File: src/rtl/csa_accum_ctrl_if.sv
// Operand/result handshake bundle for csa_accum_ctrl.
// The master side is the producer/consumer pair; the slave side is the sequencer.
interface csa_accum_ctrl_if #(
  parameter int WIDTH = 4,
  parameter int ACC_W = 7,
  parameter int CNT_W = 4
) ();
  logic             start;
  logic             clear;
  logic             in_valid;
  logic [WIDTH-1:0] in_data;
  logic             in_ready;
  logic             out_valid;
  logic             out_ready;
  logic [ACC_W-1:0] result;
  logic             busy;
  logic [CNT_W-1:0] op_count;

  modport master (
    output start, clear, in_valid, in_data, out_ready,
    input  in_ready, out_valid, result, busy, op_count
  );

  modport slave (
    input  start, clear, in_valid, in_data, out_ready,
    output in_ready, out_valid, result, busy, op_count
  );
endinterface

File: src/rtl/csa_accum_ctrl.sv
// Carry-save accumulation sequencer: folds NUM_OPS operands into a redundant
// (sum, carry) pair, then resolves them with one carry-propagate add.
module csa_accum_ctrl #(
  parameter int WIDTH   = 4,
  parameter int NUM_OPS = 8,
  parameter int ACC_W   = 7,
  parameter int CNT_W   = 4
) (
  input logic              clk,
  input logic              rst_n,
  csa_accum_ctrl_if.slave  bus
);

  typedef enum logic [1:0] {
    IDLE    = 2'd0,
    ACCUM   = 2'd1,
    RESOLVE = 2'd2,
    DONE    = 2'd3
  } state_e;

  state_e state_q, state_d;

  logic [ACC_W-1:0] sum_q, sum_d;
  logic [ACC_W-1:0] carry_q, carry_d;
  logic [ACC_W-1:0] result_q, result_d;
  logic [CNT_W-1:0] cnt_q, cnt_d;
  logic [ACC_W-1:0] x;
  logic             hs;
  logic             last_op;

  function automatic logic [ACC_W-1:0] csa_sum(
    input logic [ACC_W-1:0] a, input logic [ACC_W-1:0] b, input logic [ACC_W-1:0] c
  );
    return a ^ b ^ c;
  endfunction

  // Majority bits move up one weight; the top carry falls off (result is mod 2^ACC_W).
  function automatic logic [ACC_W-1:0] csa_carry(
    input logic [ACC_W-1:0] a, input logic [ACC_W-1:0] b, input logic [ACC_W-1:0] c
  );
    return ((a & b) | (a & c) | (b & c)) << 1;
  endfunction

  assign x       = ACC_W'(bus.in_data);
  assign hs      = bus.in_valid && (state_q == ACCUM);
  assign last_op = (cnt_q == CNT_W'(NUM_OPS - 1));

  always_ff @(posedge clk) begin
    if (!rst_n) begin
      state_q <= IDLE;
    end else begin
      state_q <= state_d;
    end
  end

  always_comb begin
    state_d = state_q;
    if (bus.clear) begin
      state_d = IDLE;
    end else begin
      case (state_q)
        IDLE:    if (bus.start) state_d = ACCUM;
        ACCUM:   if (hs && last_op) state_d = RESOLVE;
        RESOLVE: state_d = DONE;
        DONE:    if (bus.out_ready) state_d = IDLE;
        default: state_d = IDLE;
      endcase
    end
  end

  always_comb begin
    bus.in_ready  = (state_q == ACCUM);
    bus.out_valid = (state_q == DONE);
    bus.busy      = (state_q != IDLE);
    bus.result    = result_q;
    bus.op_count  = cnt_q;
  end

  // Datapath next values: clear wins over any handshake in the same cycle.
  always_comb begin
    sum_d    = sum_q;
    carry_d  = carry_q;
    cnt_d    = cnt_q;
    result_d = result_q;
    if (bus.clear) begin
      sum_d   = '0;
      carry_d = '0;
      cnt_d   = '0;
    end else begin
      case (state_q)
        IDLE: begin
          if (bus.start) begin
            sum_d   = '0;
            carry_d = '0;
            cnt_d   = '0;
          end
        end
        ACCUM: begin
          if (hs) begin
            sum_d   = csa_sum(sum_q, carry_q, x);
            carry_d = csa_carry(sum_q, carry_q, x);
            cnt_d   = cnt_q + CNT_W'(1);
          end
        end
        RESOLVE: result_d = sum_q + carry_q;
        default: ;
      endcase
    end
  end

  always_ff @(posedge clk) begin
    if (!rst_n) begin
      sum_q    <= '0;
      carry_q  <= '0;
      cnt_q    <= '0;
      result_q <= '0;
    end else begin
      sum_q    <= sum_d;
      carry_q  <= carry_d;
      cnt_q    <= cnt_d;
      result_q <= result_d;
    end
  end

endmodule
File: src/flat_wrapper.sv
// flat-port wrapper written by rule: the top's interface ports become plain ports
module csa_accum_ctrl_flat 
#(
  parameter int WIDTH   = 4,
  parameter int NUM_OPS = 8,
  parameter int ACC_W   = 7,
  parameter int CNT_W   = 4
)
  (clk, rst_n, bus_start, bus_clear, bus_in_valid, bus_in_data, bus_out_ready, bus_in_ready, bus_out_valid, bus_result, bus_busy, bus_op_count);
  csa_accum_ctrl_if #(.WIDTH(WIDTH), .ACC_W(ACC_W), .CNT_W(CNT_W)) bus_i ();
  input logic clk;
  input logic rst_n;
  input wire logic [$bits(bus_i.start)-1:0] bus_start;
  input wire logic [$bits(bus_i.clear)-1:0] bus_clear;
  input wire logic [$bits(bus_i.in_valid)-1:0] bus_in_valid;
  input wire logic [$bits(bus_i.in_data)-1:0] bus_in_data;
  input wire logic [$bits(bus_i.out_ready)-1:0] bus_out_ready;
  output wire logic [$bits(bus_i.in_ready)-1:0] bus_in_ready;
  output wire logic [$bits(bus_i.out_valid)-1:0] bus_out_valid;
  output wire logic [$bits(bus_i.result)-1:0] bus_result;
  output wire logic [$bits(bus_i.busy)-1:0] bus_busy;
  output wire logic [$bits(bus_i.op_count)-1:0] bus_op_count;
  assign bus_i.start = bus_start;
  assign bus_i.clear = bus_clear;
  assign bus_i.in_valid = bus_in_valid;
  assign bus_i.in_data = bus_in_data;
  assign bus_i.out_ready = bus_out_ready;
  assign bus_in_ready = bus_i.in_ready;
  assign bus_out_valid = bus_i.out_valid;
  assign bus_result = bus_i.result;
  assign bus_busy = bus_i.busy;
  assign bus_op_count = bus_i.op_count;
  csa_accum_ctrl #(.WIDTH(WIDTH), .NUM_OPS(NUM_OPS), .ACC_W(ACC_W), .CNT_W(CNT_W)) u_core (.clk(clk), .rst_n(rst_n), .bus(bus_i));
endmodule
File: config.mk
export PLATFORM = asap7
export DESIGN_NAME = csa_accum_ctrl_flat
export DESIGN_NICKNAME = d
export VERILOG_FILES = /design/src/rtl/csa_accum_ctrl_if.sv /design/src/rtl/csa_accum_ctrl.sv /design/src/flat_wrapper.sv
export SDC_FILE = /design/constraint.sdc
export NUM_CORES = 1
export LEC_CHECK = 0
export BUFFER_PORTS_ARGS = -buffer_cell BUFx2_ASAP7_75t_R
export CAP_MARGIN = 20
export CORE_MARGIN = 1
export CORE_UTILIZATION = 45
export CORNER = TC
export DETAILED_ROUTE_END_ITERATION = 6
export HOLD_SLACK_MARGIN = 15.0
export PLACE_DENSITY = 0.66
export SKIP_LAST_GASP = 1
export SYNTH_ARGS = -nofsm -noshare
export SYNTH_HDL_FRONTEND = slang
export SYNTH_SLANG_ARGS = --single-unit
File: constraint.sdc
# times in ps, capacitances in fF
create_clock -name clk -period 370 [get_ports clk]
set_clock_uncertainty 15 [all_clocks]
set_input_delay 55.5 -clock clk [delete_from_list [all_inputs] [get_ports clk]]
set_output_delay 55.5 -clock clk [all_outputs]
set_load 3 [all_outputs]
==> results of run 1 <==
where the power goes:
part / internal [mW] / switching [mW] / total, mW
combinational: 0.00665 / 0.0103 / 0.0170
sequential: 0.0830 / 0.00120 / 0.0843
clock: 0.00965 / 0.0274 / 0.0370
layer usage:
layer / up-vias / GRT usage / routed length, um
M2: 942 / 0.140 / 184
M5: 0 / 0.0110 / 9
M4: 10 / 0.0239 / 35
M7: - / 0 / 0
M1: 716 / - / -
M3: 69 / 0.133 / 221
M6: 0 / 0 / 0
worst min path at each step:
stage | depth (start not counted) | start | slack, ps | endpoint
6_report | 3 | bus_in_data[0] | 19 | u_core.sum_q[0]
3_5_place_dp | 2 | u_core.bus.op_count[3] | 56 | u_core.bus.op_count[3]
4_1_cts | 3 | bus_in_data[0] | 19 | u_core.sum_q[0]
5_1_grt | 3 | bus_start | 17 | u_core.state_q[0]
2_1_floorplan | 2 | u_core.sum_q[0] | 52 | u_core.carry_q[1]
3_3_place_gp | 2 | u_core.bus.op_count[3] | 54 | u_core.bus.op_count[3]
kinds of logic (layout without fill, tap and decap cells):
family	count (synthesis)	after routing	share of synthesized area
compound gates	53	53	0.274
xor+xnor	10	10	0.0642
fa+ha+maj	7	7	0.0401
buf+inv	45	62	0.107
flops	26	26	0.298
simple gates	56	56	0.216
critical path: stages (launching register included):
cell	delay, ps
DFFHQNx1	93
INVx3	41
AND2x2	33
BUFx2	23
cell usage in the layout (no fill, tap or decap), types with 5 or more instances in the layout:
cell type | netlist | layout
AND2x2 | 7 | 7
OA21x2 | 17 | 17
AND3x1 | 13 | 13
OA31x2 | 9 | 9
BUFx2 | 5 | 27
AOI21x1 | 5 | 5
OR3x1 | 6 | 6
INVx1 | 30 | 30
DFFHQNx1 | 26 | 26
OA211x2 | 8 | 8
XOR2x2 | 7 | 7
AND4x1 | 11 | 11
AO21x1 | 6 | 6
layout make-up:
cell class                 count  area, um2  area share
multi-input combinational    126       15.1       0.541
sequential                    26       7.58       0.271
timing repair buffer          26       1.92      0.0688
tap                           54       1.57      0.0563
inverter                      32       1.46      0.0521
clock buffer                   3      0.219     0.00782
clock inverter                 1     0.0729     0.00261
metrics by stage:
step	setup slack [ps]	instance area (um2)
global placement	82.2	27.6
detailed placement	78.7	27.6
finish	56.3	28.0
global route	45.6	28.0
floorplan	111	25.4
CTS	56.0	28.0
registers in the layout, indices dropped and copies added, names as in the netlist:
name,count
u_core.state_q,2
u_core.carry_q,6
u_core.sum_q,7
u_core.bus.op_count,4
u_core.bus.result,7
timing repair:
item	in CTS	in global routing
resized for setup	0	0
hold endpoints to repair	1	0
hold buffers	1	0
endpoints found under the setup margin	0	0
==> flow_metrics.tcl, run 1 <==
set metrics [dict create \
    status "complete, no violations" \
    rrSetupSlack_ps 77 \
    holdWs_ps 19.5 \
    cp_max_fo 18 \
    cts_sinks 26 \
    start_util 0.468 \
    ios 24 \
    tns_ps 0 \
    yosys.area.top_type "DFFHQNx1" \
    grt_usage 0.0638 \
    yosysSeqAreaShare 0.298 \
    ant_nets 0 \
    grt.overflow.total 0 \
    finalMaxSlewViolations 0 \
    clock_latency_ps 54 \
    grt_start_max_net_pins 27 \
    dr.pass1.iters 3 \
    cts_made_buffers 3 \
    core_um2 54.3 \
    clockBufferDepth 2 \
    io_buffers 23 \
    synth_cell_types 36 \
    synth_area_leaders "DFFHQNx1 (30%), OA31x2 (7.7%), OA21x2 (6.8%)" \
    hold_viol 0 \
    hpwl_um 338 \
    p_per_area_mw_per_mm2 4940 \
    instances_no_fill 268 \
    critPathLaunchType "flip-flop" \
    rr_endpoint "u_core.sum_q[4]" \
    nets 226 \
    route.detailed.drc 0 \
    clk_pin_slew_worst_paths_ps 45 \
    clock.fmax_mhz 3190 \
    syn_inst 197 \
    syn_area_um2 25.4 \
    totalWireLength_um 451 \
    vdd_drop_max_mv 1.87 \
    synth_fp_nets 208 \
    setup_violations 0 \
    yosysWarnings 1 \
    cts_setup_buffers 0 \
    utilization 0.515 \
    cp.required_ps 300 \
    postSynthAreaPerCell_um2 0.129 \
    initialDrtViolationCount 50 \
    synth_top_cell_area_share 0.298 \
    grt_first_pass_wirelength_um 738 \
    vias_per_cell 6.48 \
    p_leak_nw 25.7 \
    fill_cells 317 \
    cts_tree "done" \
    dpl.cell_count 263 \
    r2r_start "u_core.state_q[0]" \
    arrival_ps 243 \
    rows 27 \
    yosysMostFrequentCell "INVx1" \
    finalCritPeriodShare 0.848 \
    rsz0062_at_grt "false" \
    endpoint "bus_in_ready" \
    grt_pass1_vias 1668 \
    die_area_um2 90.6 \
    hp-class "primary input to flip-flop" \
    root_buffer "BUFx2" \
    drive_gt1_frac 0.435 \
    h-tree-depth 1 \
    synth_seq_cells 26 \
    synth_flop_cell "DFFHQNx1" \
    cap_violations 0 \
    power_uw 138 \
    dr_total_vias 1737 \
    num_antenna_cells 0 \
    synth_common_cells "INVx1 (30), DFFHQNx1 (26), OA21x2 (17)" \
    worst_pin_slew_ps 111 \
    wire_per_inst_um 1.68 \
    r2r_cells 4 \
    critPathLaunch "u_core.state_q[0]" \
    crit_type "flip-flop to primary output" \
    areaGrowthSynthToFinish_pct 9.91 \
    die_width_um 9.52 \
    async_flop_share 0 \
    slew-limit-headroom 0.653 \
    gp_congestion 0.508 \
    dieHeight_um 9.52 \
    cp-end-kind "primary output" \
    min_period_ps 314 \
]
Note: power is estimated with default switching activity, not from simulation.
==> run 2, diff against run 1 <==
Clock period 370 ps to 315 ps, I/O delays scaled along.
==> run 2 against run 1 <==
Against the previous run:
- cell area increased by 1.9%
- routed wire length grew 3.8%
- first-iteration DRC count decreased by 10%
- highest routed layer unchanged
- combinational power increased by 22%
- clock-buffer cell count grew 1
- hold slack worse by 3.4 ps
- power grew 21%
- largest cell class unchanged
==> flow_metrics.tcl, run 2 (synthesis results as in run 1) <==
set metrics [dict create \
    status "complete, no violations" \
    hold_viol 0 \
    grt.overflow.total 0 \
    grt_start_max_net_pins 19 \
    clock_latency_ps 53 \
    p_seq_frac 0.593 \
    finalMaxSlewViolations 0 \
    critPathLaunch "u_core.state_q[1]" \
    dieHeight_um 9.52 \
    clkPwrFrac 0.283 \
    tns_ps 0 \
    layout_common_cells "INVx1 (30), BUFx2 (29), DFFHQNx1 (26)" \
    p_sw_frac 0.271 \
    cap_violations 0 \
    rows 27 \
    cp.required_ps 253 \
    instances_no_fill 274 \
    initialDrtViolationCount 45 \
    areaGrowthSynthToFinish_pct 12.0 \
    cp_max_fo 11 \
    critPathMaxStageDelay_ps 92 \
    slew-limit-headroom 0.622 \
    post_cts_resized 0 \
    crit_type "flip-flop to primary output" \
    min_period_ps 301 \
    start_util 0.468 \
    clockBufferDepth 2 \
    ant_nets 0 \
    grt_pass1_vias 1655 \
    die_area_um2 90.6 \
    layout_commonest_cell "INVx1" \
    dpl.cell_count 267 \
    p_sw_uw 45.2 \
    whs_path_depth 4 \
    setup_violations 0 \
    finalCritPeriodShare 0.957 \
    arrival_ps 239 \
    route.detailed.drc 0 \
    crit_chain "BUFx3 > AND2x2 > BUFx2" \
    core_um2 54.3 \
    vdd_drop_max_mv 1.78 \
    drive_gt1_frac 0.450 \
    crit_slowest_cell "DFFHQNx1" \
    cp-end-kind "primary output" \
    dr.pass1.iters 2 \
    cts_sinks 26 \
    p_per_area_mw_per_mm2 5840 \
    totalWireLength_um 468 \
    hp-start "bus_out_ready" \
    cts_tree "done" \
    rsz0062_at_grt "false" \
    worst_pin_slew_ps 121 \
    r2r_cells 4 \
    gp_congestion 0.498 \
    root_buffer "BUFx2" \
    hp-class "primary input to flip-flop" \
    clock.fmax_mhz 3320 \
    hpwl_um 350 \
    clk_pin_slew_worst_paths_ps 49 \
    ios 24 \
    r2r_start "u_core.state_q[0]" \
    p_int_uw 121 \
    nets 232 \
    critPathLaunchType "flip-flop" \
    wire_per_inst_um 1.71 \
    num_antenna_cells 0 \
    grt_usage 0.0650 \
    dr_total_vias 1769 \
    grt_first_pass_wirelength_um 747 \
    die_width_um 9.52 \
    vias_per_cell 6.46 \
    h-tree-depth 1 \
    utilization 0.525 \
    p_leak_nw 26.7 \
    io_buffers 23 \
    combinationalPowerShare 0.124 \
    cts_made_buffers 3 \
]
-- run 2: cell count changes in the layout (fill, tap and decap cells not counted), sizes merged --
cell,before,now
INV,33,32
BUF,29,36
-- run 2: repair_timing --
item	4_1_cts	5_1_grt
hold buffers	3	0
setup buffers	0	0
hold endpoints to repair	4	0
-- run 2: stage by stage --
stage | area (um2) | power (mW) | hold slack (ps) | worst slack [ps]
6_report | 28.5 | 0.167 | 16.0 | 13.6
3_3_place_gp | 27.9 | 0.123 | 54.0 | 35.2
2_1_floorplan | 25.4 | 0.120 | 48.2 | 56.0
3_5_place_dp | 27.9 | 0.123 | 53.5 | 29.5
4_1_cts | 28.5 | 0.166 | 16.4 | 13.8
5_1_grt | 28.5 | 0.170 | 15.6 | 7.20
-- run 2: cell type report --
class | instances | area [um2]
fill | 299 | 25.8
multi-input combinational | 126 | 15.1
sequential | 26 | 7.58
timing repair buffer | 32 | 2.42
tap | 54 | 1.57
inverter | 32 | 1.46
clock buffer | 4 | 0.335
-- run 2: final timing paths --
check | to | slack, ps
worst max-delay path | bus_in_ready | 14
worst min-delay path | u_core.state_q[1] | 16
worst max register to register | u_core.bus.op_count[2] | 25
worst min register to register | u_core.bus.op_count[3] | 53
-- run 2: per-layer routing --
| metal | share of wire | vias to the layer above | wire length (um) | GRT usage |
|---|---|---|---|---|
| M1 | - | 726 | - | - |
| M2 | 0.43 | 964 | 201 | 0.152 |
| M3 | 0.47 | 66 | 220 | 0.127 |
| M4 | 0.066 | 13 | 31 | 0.0184 |
| M5 | 0.030 | 0 | 14 | 0.0187 |
| M6 | 0 | 0 | 0 | 0 |
| M7 | 0 | - | 0 | 0 |
-- run 2: power groups by stage --
stage / sequential, mW / combinational [mW] / clock (mW)
final: 0.0988 / 0.0207 / 0.0471
after global routing: 0.0989 / 0.0216 / 0.0493
after CTS: 0.0988 / 0.0207 / 0.0470
after detailed placement: 0.103 / 0.0200 / 0
after global placement: 0.103 / 0.0200 / 0
after floorplan: 0.103 / 0.0167 / 0
-- run 2: critical path, delay by kind of cell (launching register included) --
family,cells,cell delay (ps)
buffers and inverters,2,66
DFF,1,92
and+or+nand+nor,1,26
==> run 3, diff against run 2 <==
Settings changed: ABC_AREA set to 1, PLACE_DENSITY 0.66 to not set, PLACE_DENSITY_LB_ADDON set to 0.08.
==> run 3 against run 2 <==
Against the previous run:
- cell count is 5.1% lower
- sequential share of layout area is 3.4 points higher
- core utilization is 1.3 points higher
- register-to-register slack better by 3 ps
- synthesized cell count is 7.1% lower
- clock power is 20% lower
- power is 0.27% higher
- area after synthesis is 13% lower
- sequential power hardly changed
==> flow_metrics.tcl, run 3 <==
set metrics [dict create \
    root_buffer "BUFx2" \
    postSynthAreaPerCell_um2 0.121 \
    synth_adder_area_share 0.00920 \
    syn_area_um2 22.2 \
    start_util 0.472 \
    grt_start_max_net_pins 18 \
    dr.pass1.iters 2 \
    synth_compound_area_frac 0.270 \
    critPathLaunchType "flip-flop" \
    cap_violations 0 \
    cp_max_fo 13 \
    hold_viol 0 \
    yosysWarnings 1 \
    post_cts_resized 0 \
    finalCritPeriodShare 0.913 \
    num_antenna_cells 0 \
    dieHeight_um 9.02 \
    synth_common_cells "INVx1 (31), DFFHQNx1 (26), NAND2x1 (21)" \
    synth_fp_nets 194 \
    synth_xor_area_frac 0.0362 \
    use_m2 0.137 \
    synth_comb_area_leader "compound AO/OA/AOI/OAI gates" \
    whs_path_depth 4 \
    p_per_area_mw_per_mm2 6600 \
    synth_top_cell_area_share 0.342 \
    crit_type "flip-flop to flip-flop" \
    grt.overflow.total 0 \
    hpwl_um 307 \
    async_flop_share 0 \
    grtUsagem3 0.123 \
    ant_nets 0 \
    wl_m4_um 27 \
    clk_pin_slew_worst_paths_ps 40 \
    fill_cells 266 \
    slew-limit-headroom 0.645 \
    gp_congestion 0.503 \
    vias_per_cell 5.78 \
    holdWs_ps 24.9 \
    finalMaxSlewViolations 0 \
    syn_inst 183 \
    m2_length_um 157 \
    grtUsagem4 0.0214 \
    busiest_layer "M2" \
    drive_gt1_frac 0.362 \
    yosysSeqAreaShare 0.342 \
    synth_seq_cells 26 \
    cts_sinks 26 \
    die_width_um 9.02 \
    grt_usage 0.0625 \
    rrSetupSlack_ps 27 \
    areaGrowthSynthToFinish_pct 14.1 \
    clock.fmax_mhz 3480 \
    critPathLaunch "u_core.state_q[1]" \
    clockBufferDepth 2 \
    dr_total_vias 1504 \
    arrival_ps 312 \
    clock_latency_ps 50 \
    cts_made_buffers 3 \
    endpoint "u_core.carry_q[5]" \
    synth_flop_cell "DFFHQNx1" \
    h-tree-depth 1 \
    totalWireLength_um 377 \
    cp.required_ps 340 \
    worst_path_most_repeated_cell "INVx4" \
    layout_common_cells "INVx1 (31), BUFx2 (29), DFFHQNx1 (26)" \
    wire_per_inst_um 1.45 \
    setup_violations 0 \
    rsz0062_at_grt "false" \
    worst_pin_slew_ps 114 \
    r2r_cells 8 \
    io_buffers 23 \
    yosysMostFrequentCell "INVx1" \
    grt_pass1_vias 1469 \
    cp-end-kind "flip-flop" \
    synth_area_leaders "DFFHQNx1 (34%), NAND2x1 (8.3%), OA21x2 (7.8%)" \
    synth-simple-area-share 0.245 \
    vdd_drop_max_mv 1.89 \
    critPathMaxStageDelay_ps 82 \
    nets 223 \
    die_area_um2 81.4 \
    status "complete, no violations" \
    tns_ps 0 \
    rr_endpoint "u_core.carry_q[5]" \
    min_period_ps 288 \
    initialDrtViolationCount 31 \
    crit_chain "INVx4 > NOR2x2 > NAND2x2 > AND2x4 > INVx4 > NOR2x1 > AO21x1 > AND2x2" \
    layout_commonest_cell "INVx1" \
    hp-class "primary input to flip-flop" \
    synth_cell_types 27 \
    cts_tree "done" \
    r2r_start "u_core.state_q[1]" \
    grt_first_pass_wirelength_um 636 \
    p_leak_nw 23.3 \
    route.detailed.drc 0 \
    ios 24 \
    dr_wl_m3_um 176 \
    yosys.area.top_type "DFFHQNx1" \
    power_uw 167 \
    crit_slowest_cell "DFFHQNx1" \
    rows 25 \
    core_um2 47.0 \
]
run 3: layout make-up:
type	instances	area, um2	area share
tap	50	1.46	0.0576
timing repair buffer	28	2.07	0.0818
multi-input combinational	120	12.4	0.492
clock buffer	3	0.219	0.00865
inverter	33	1.53	0.0605
sequential	26	7.58	0.300
run 3: cell families after synthesis:
group	count (synthesis)
simple gates	58
compound gates	56
xor+xnor	5
buf+inv	37
flops	26
fa+ha+maj	1
run 3: per-stage QoR:
| step | cells | worst slack, ps | utilization | area, um2 |
|---|---|---|---|---|
| floorplan | 183 | 58.9 | - | 22.2 |
| global placement | 254 | 33.6 | 0.529 | 24.9 |
| detailed placement | 254 | 29.0 | 0.529 | 24.9 |
| CTS | 260 | 27.8 | 0.538 | 25.3 |
| global route | 260 | 16.8 | 0.538 | 25.3 |
| finish | 260 | 27.4 | 0.538 | 25.3 |
run 3: timing repair:
action                    in CTS  in global routing
hold endpoints to repair       6                  0
hold buffers                   3                  0
setup buffers                  0                  0
run 3: critical path, delay by kind of cell, from the launching register on:
| family | cells | cell delay, ps |
|---|---|---|
| flip-flops | 1 | 82 |
| buffers and inverters | 2 | 35 |
| AND/OR/NAND/NOR | 5 | 126 |
| AO/OA/AOI/OAI | 1 | 16 |
run 3: worst min-delay path by stage:
stage,start,to
final,bus_start,u_core.state_q[0]
after global placement,u_core.bus.result[2],u_core.bus.result[2]
after detailed placement,u_core.bus.result[2],u_core.bus.result[2]
after CTS,bus_start,u_core.state_q[0]
after global routing,bus_in_data[2],u_core.sum_q[2]
after floorplan,u_core.bus.result[2],u_core.bus.result[2]
run 3: layer usage:
| layer | part of all wire | vias up |
|---|---|---|
| M2 | 0.42 | 789 |
| M5 | 0.040 | 0 |
| M6 | 0 | 0 |
| M3 | 0.47 | 61 |
| M4 | 0.072 | 15 |
| M1 | - | 639 |
| M7 | 0 | - |
run 3: where the power goes:
group / internal, mW / total, mW / switching (mW)
Combinational: 0.0122 / 0.0283 / 0.0160
Sequential: 0.0993 / 0.101 / 0.00170
Clock: 0.0100 / 0.0377 / 0.0277
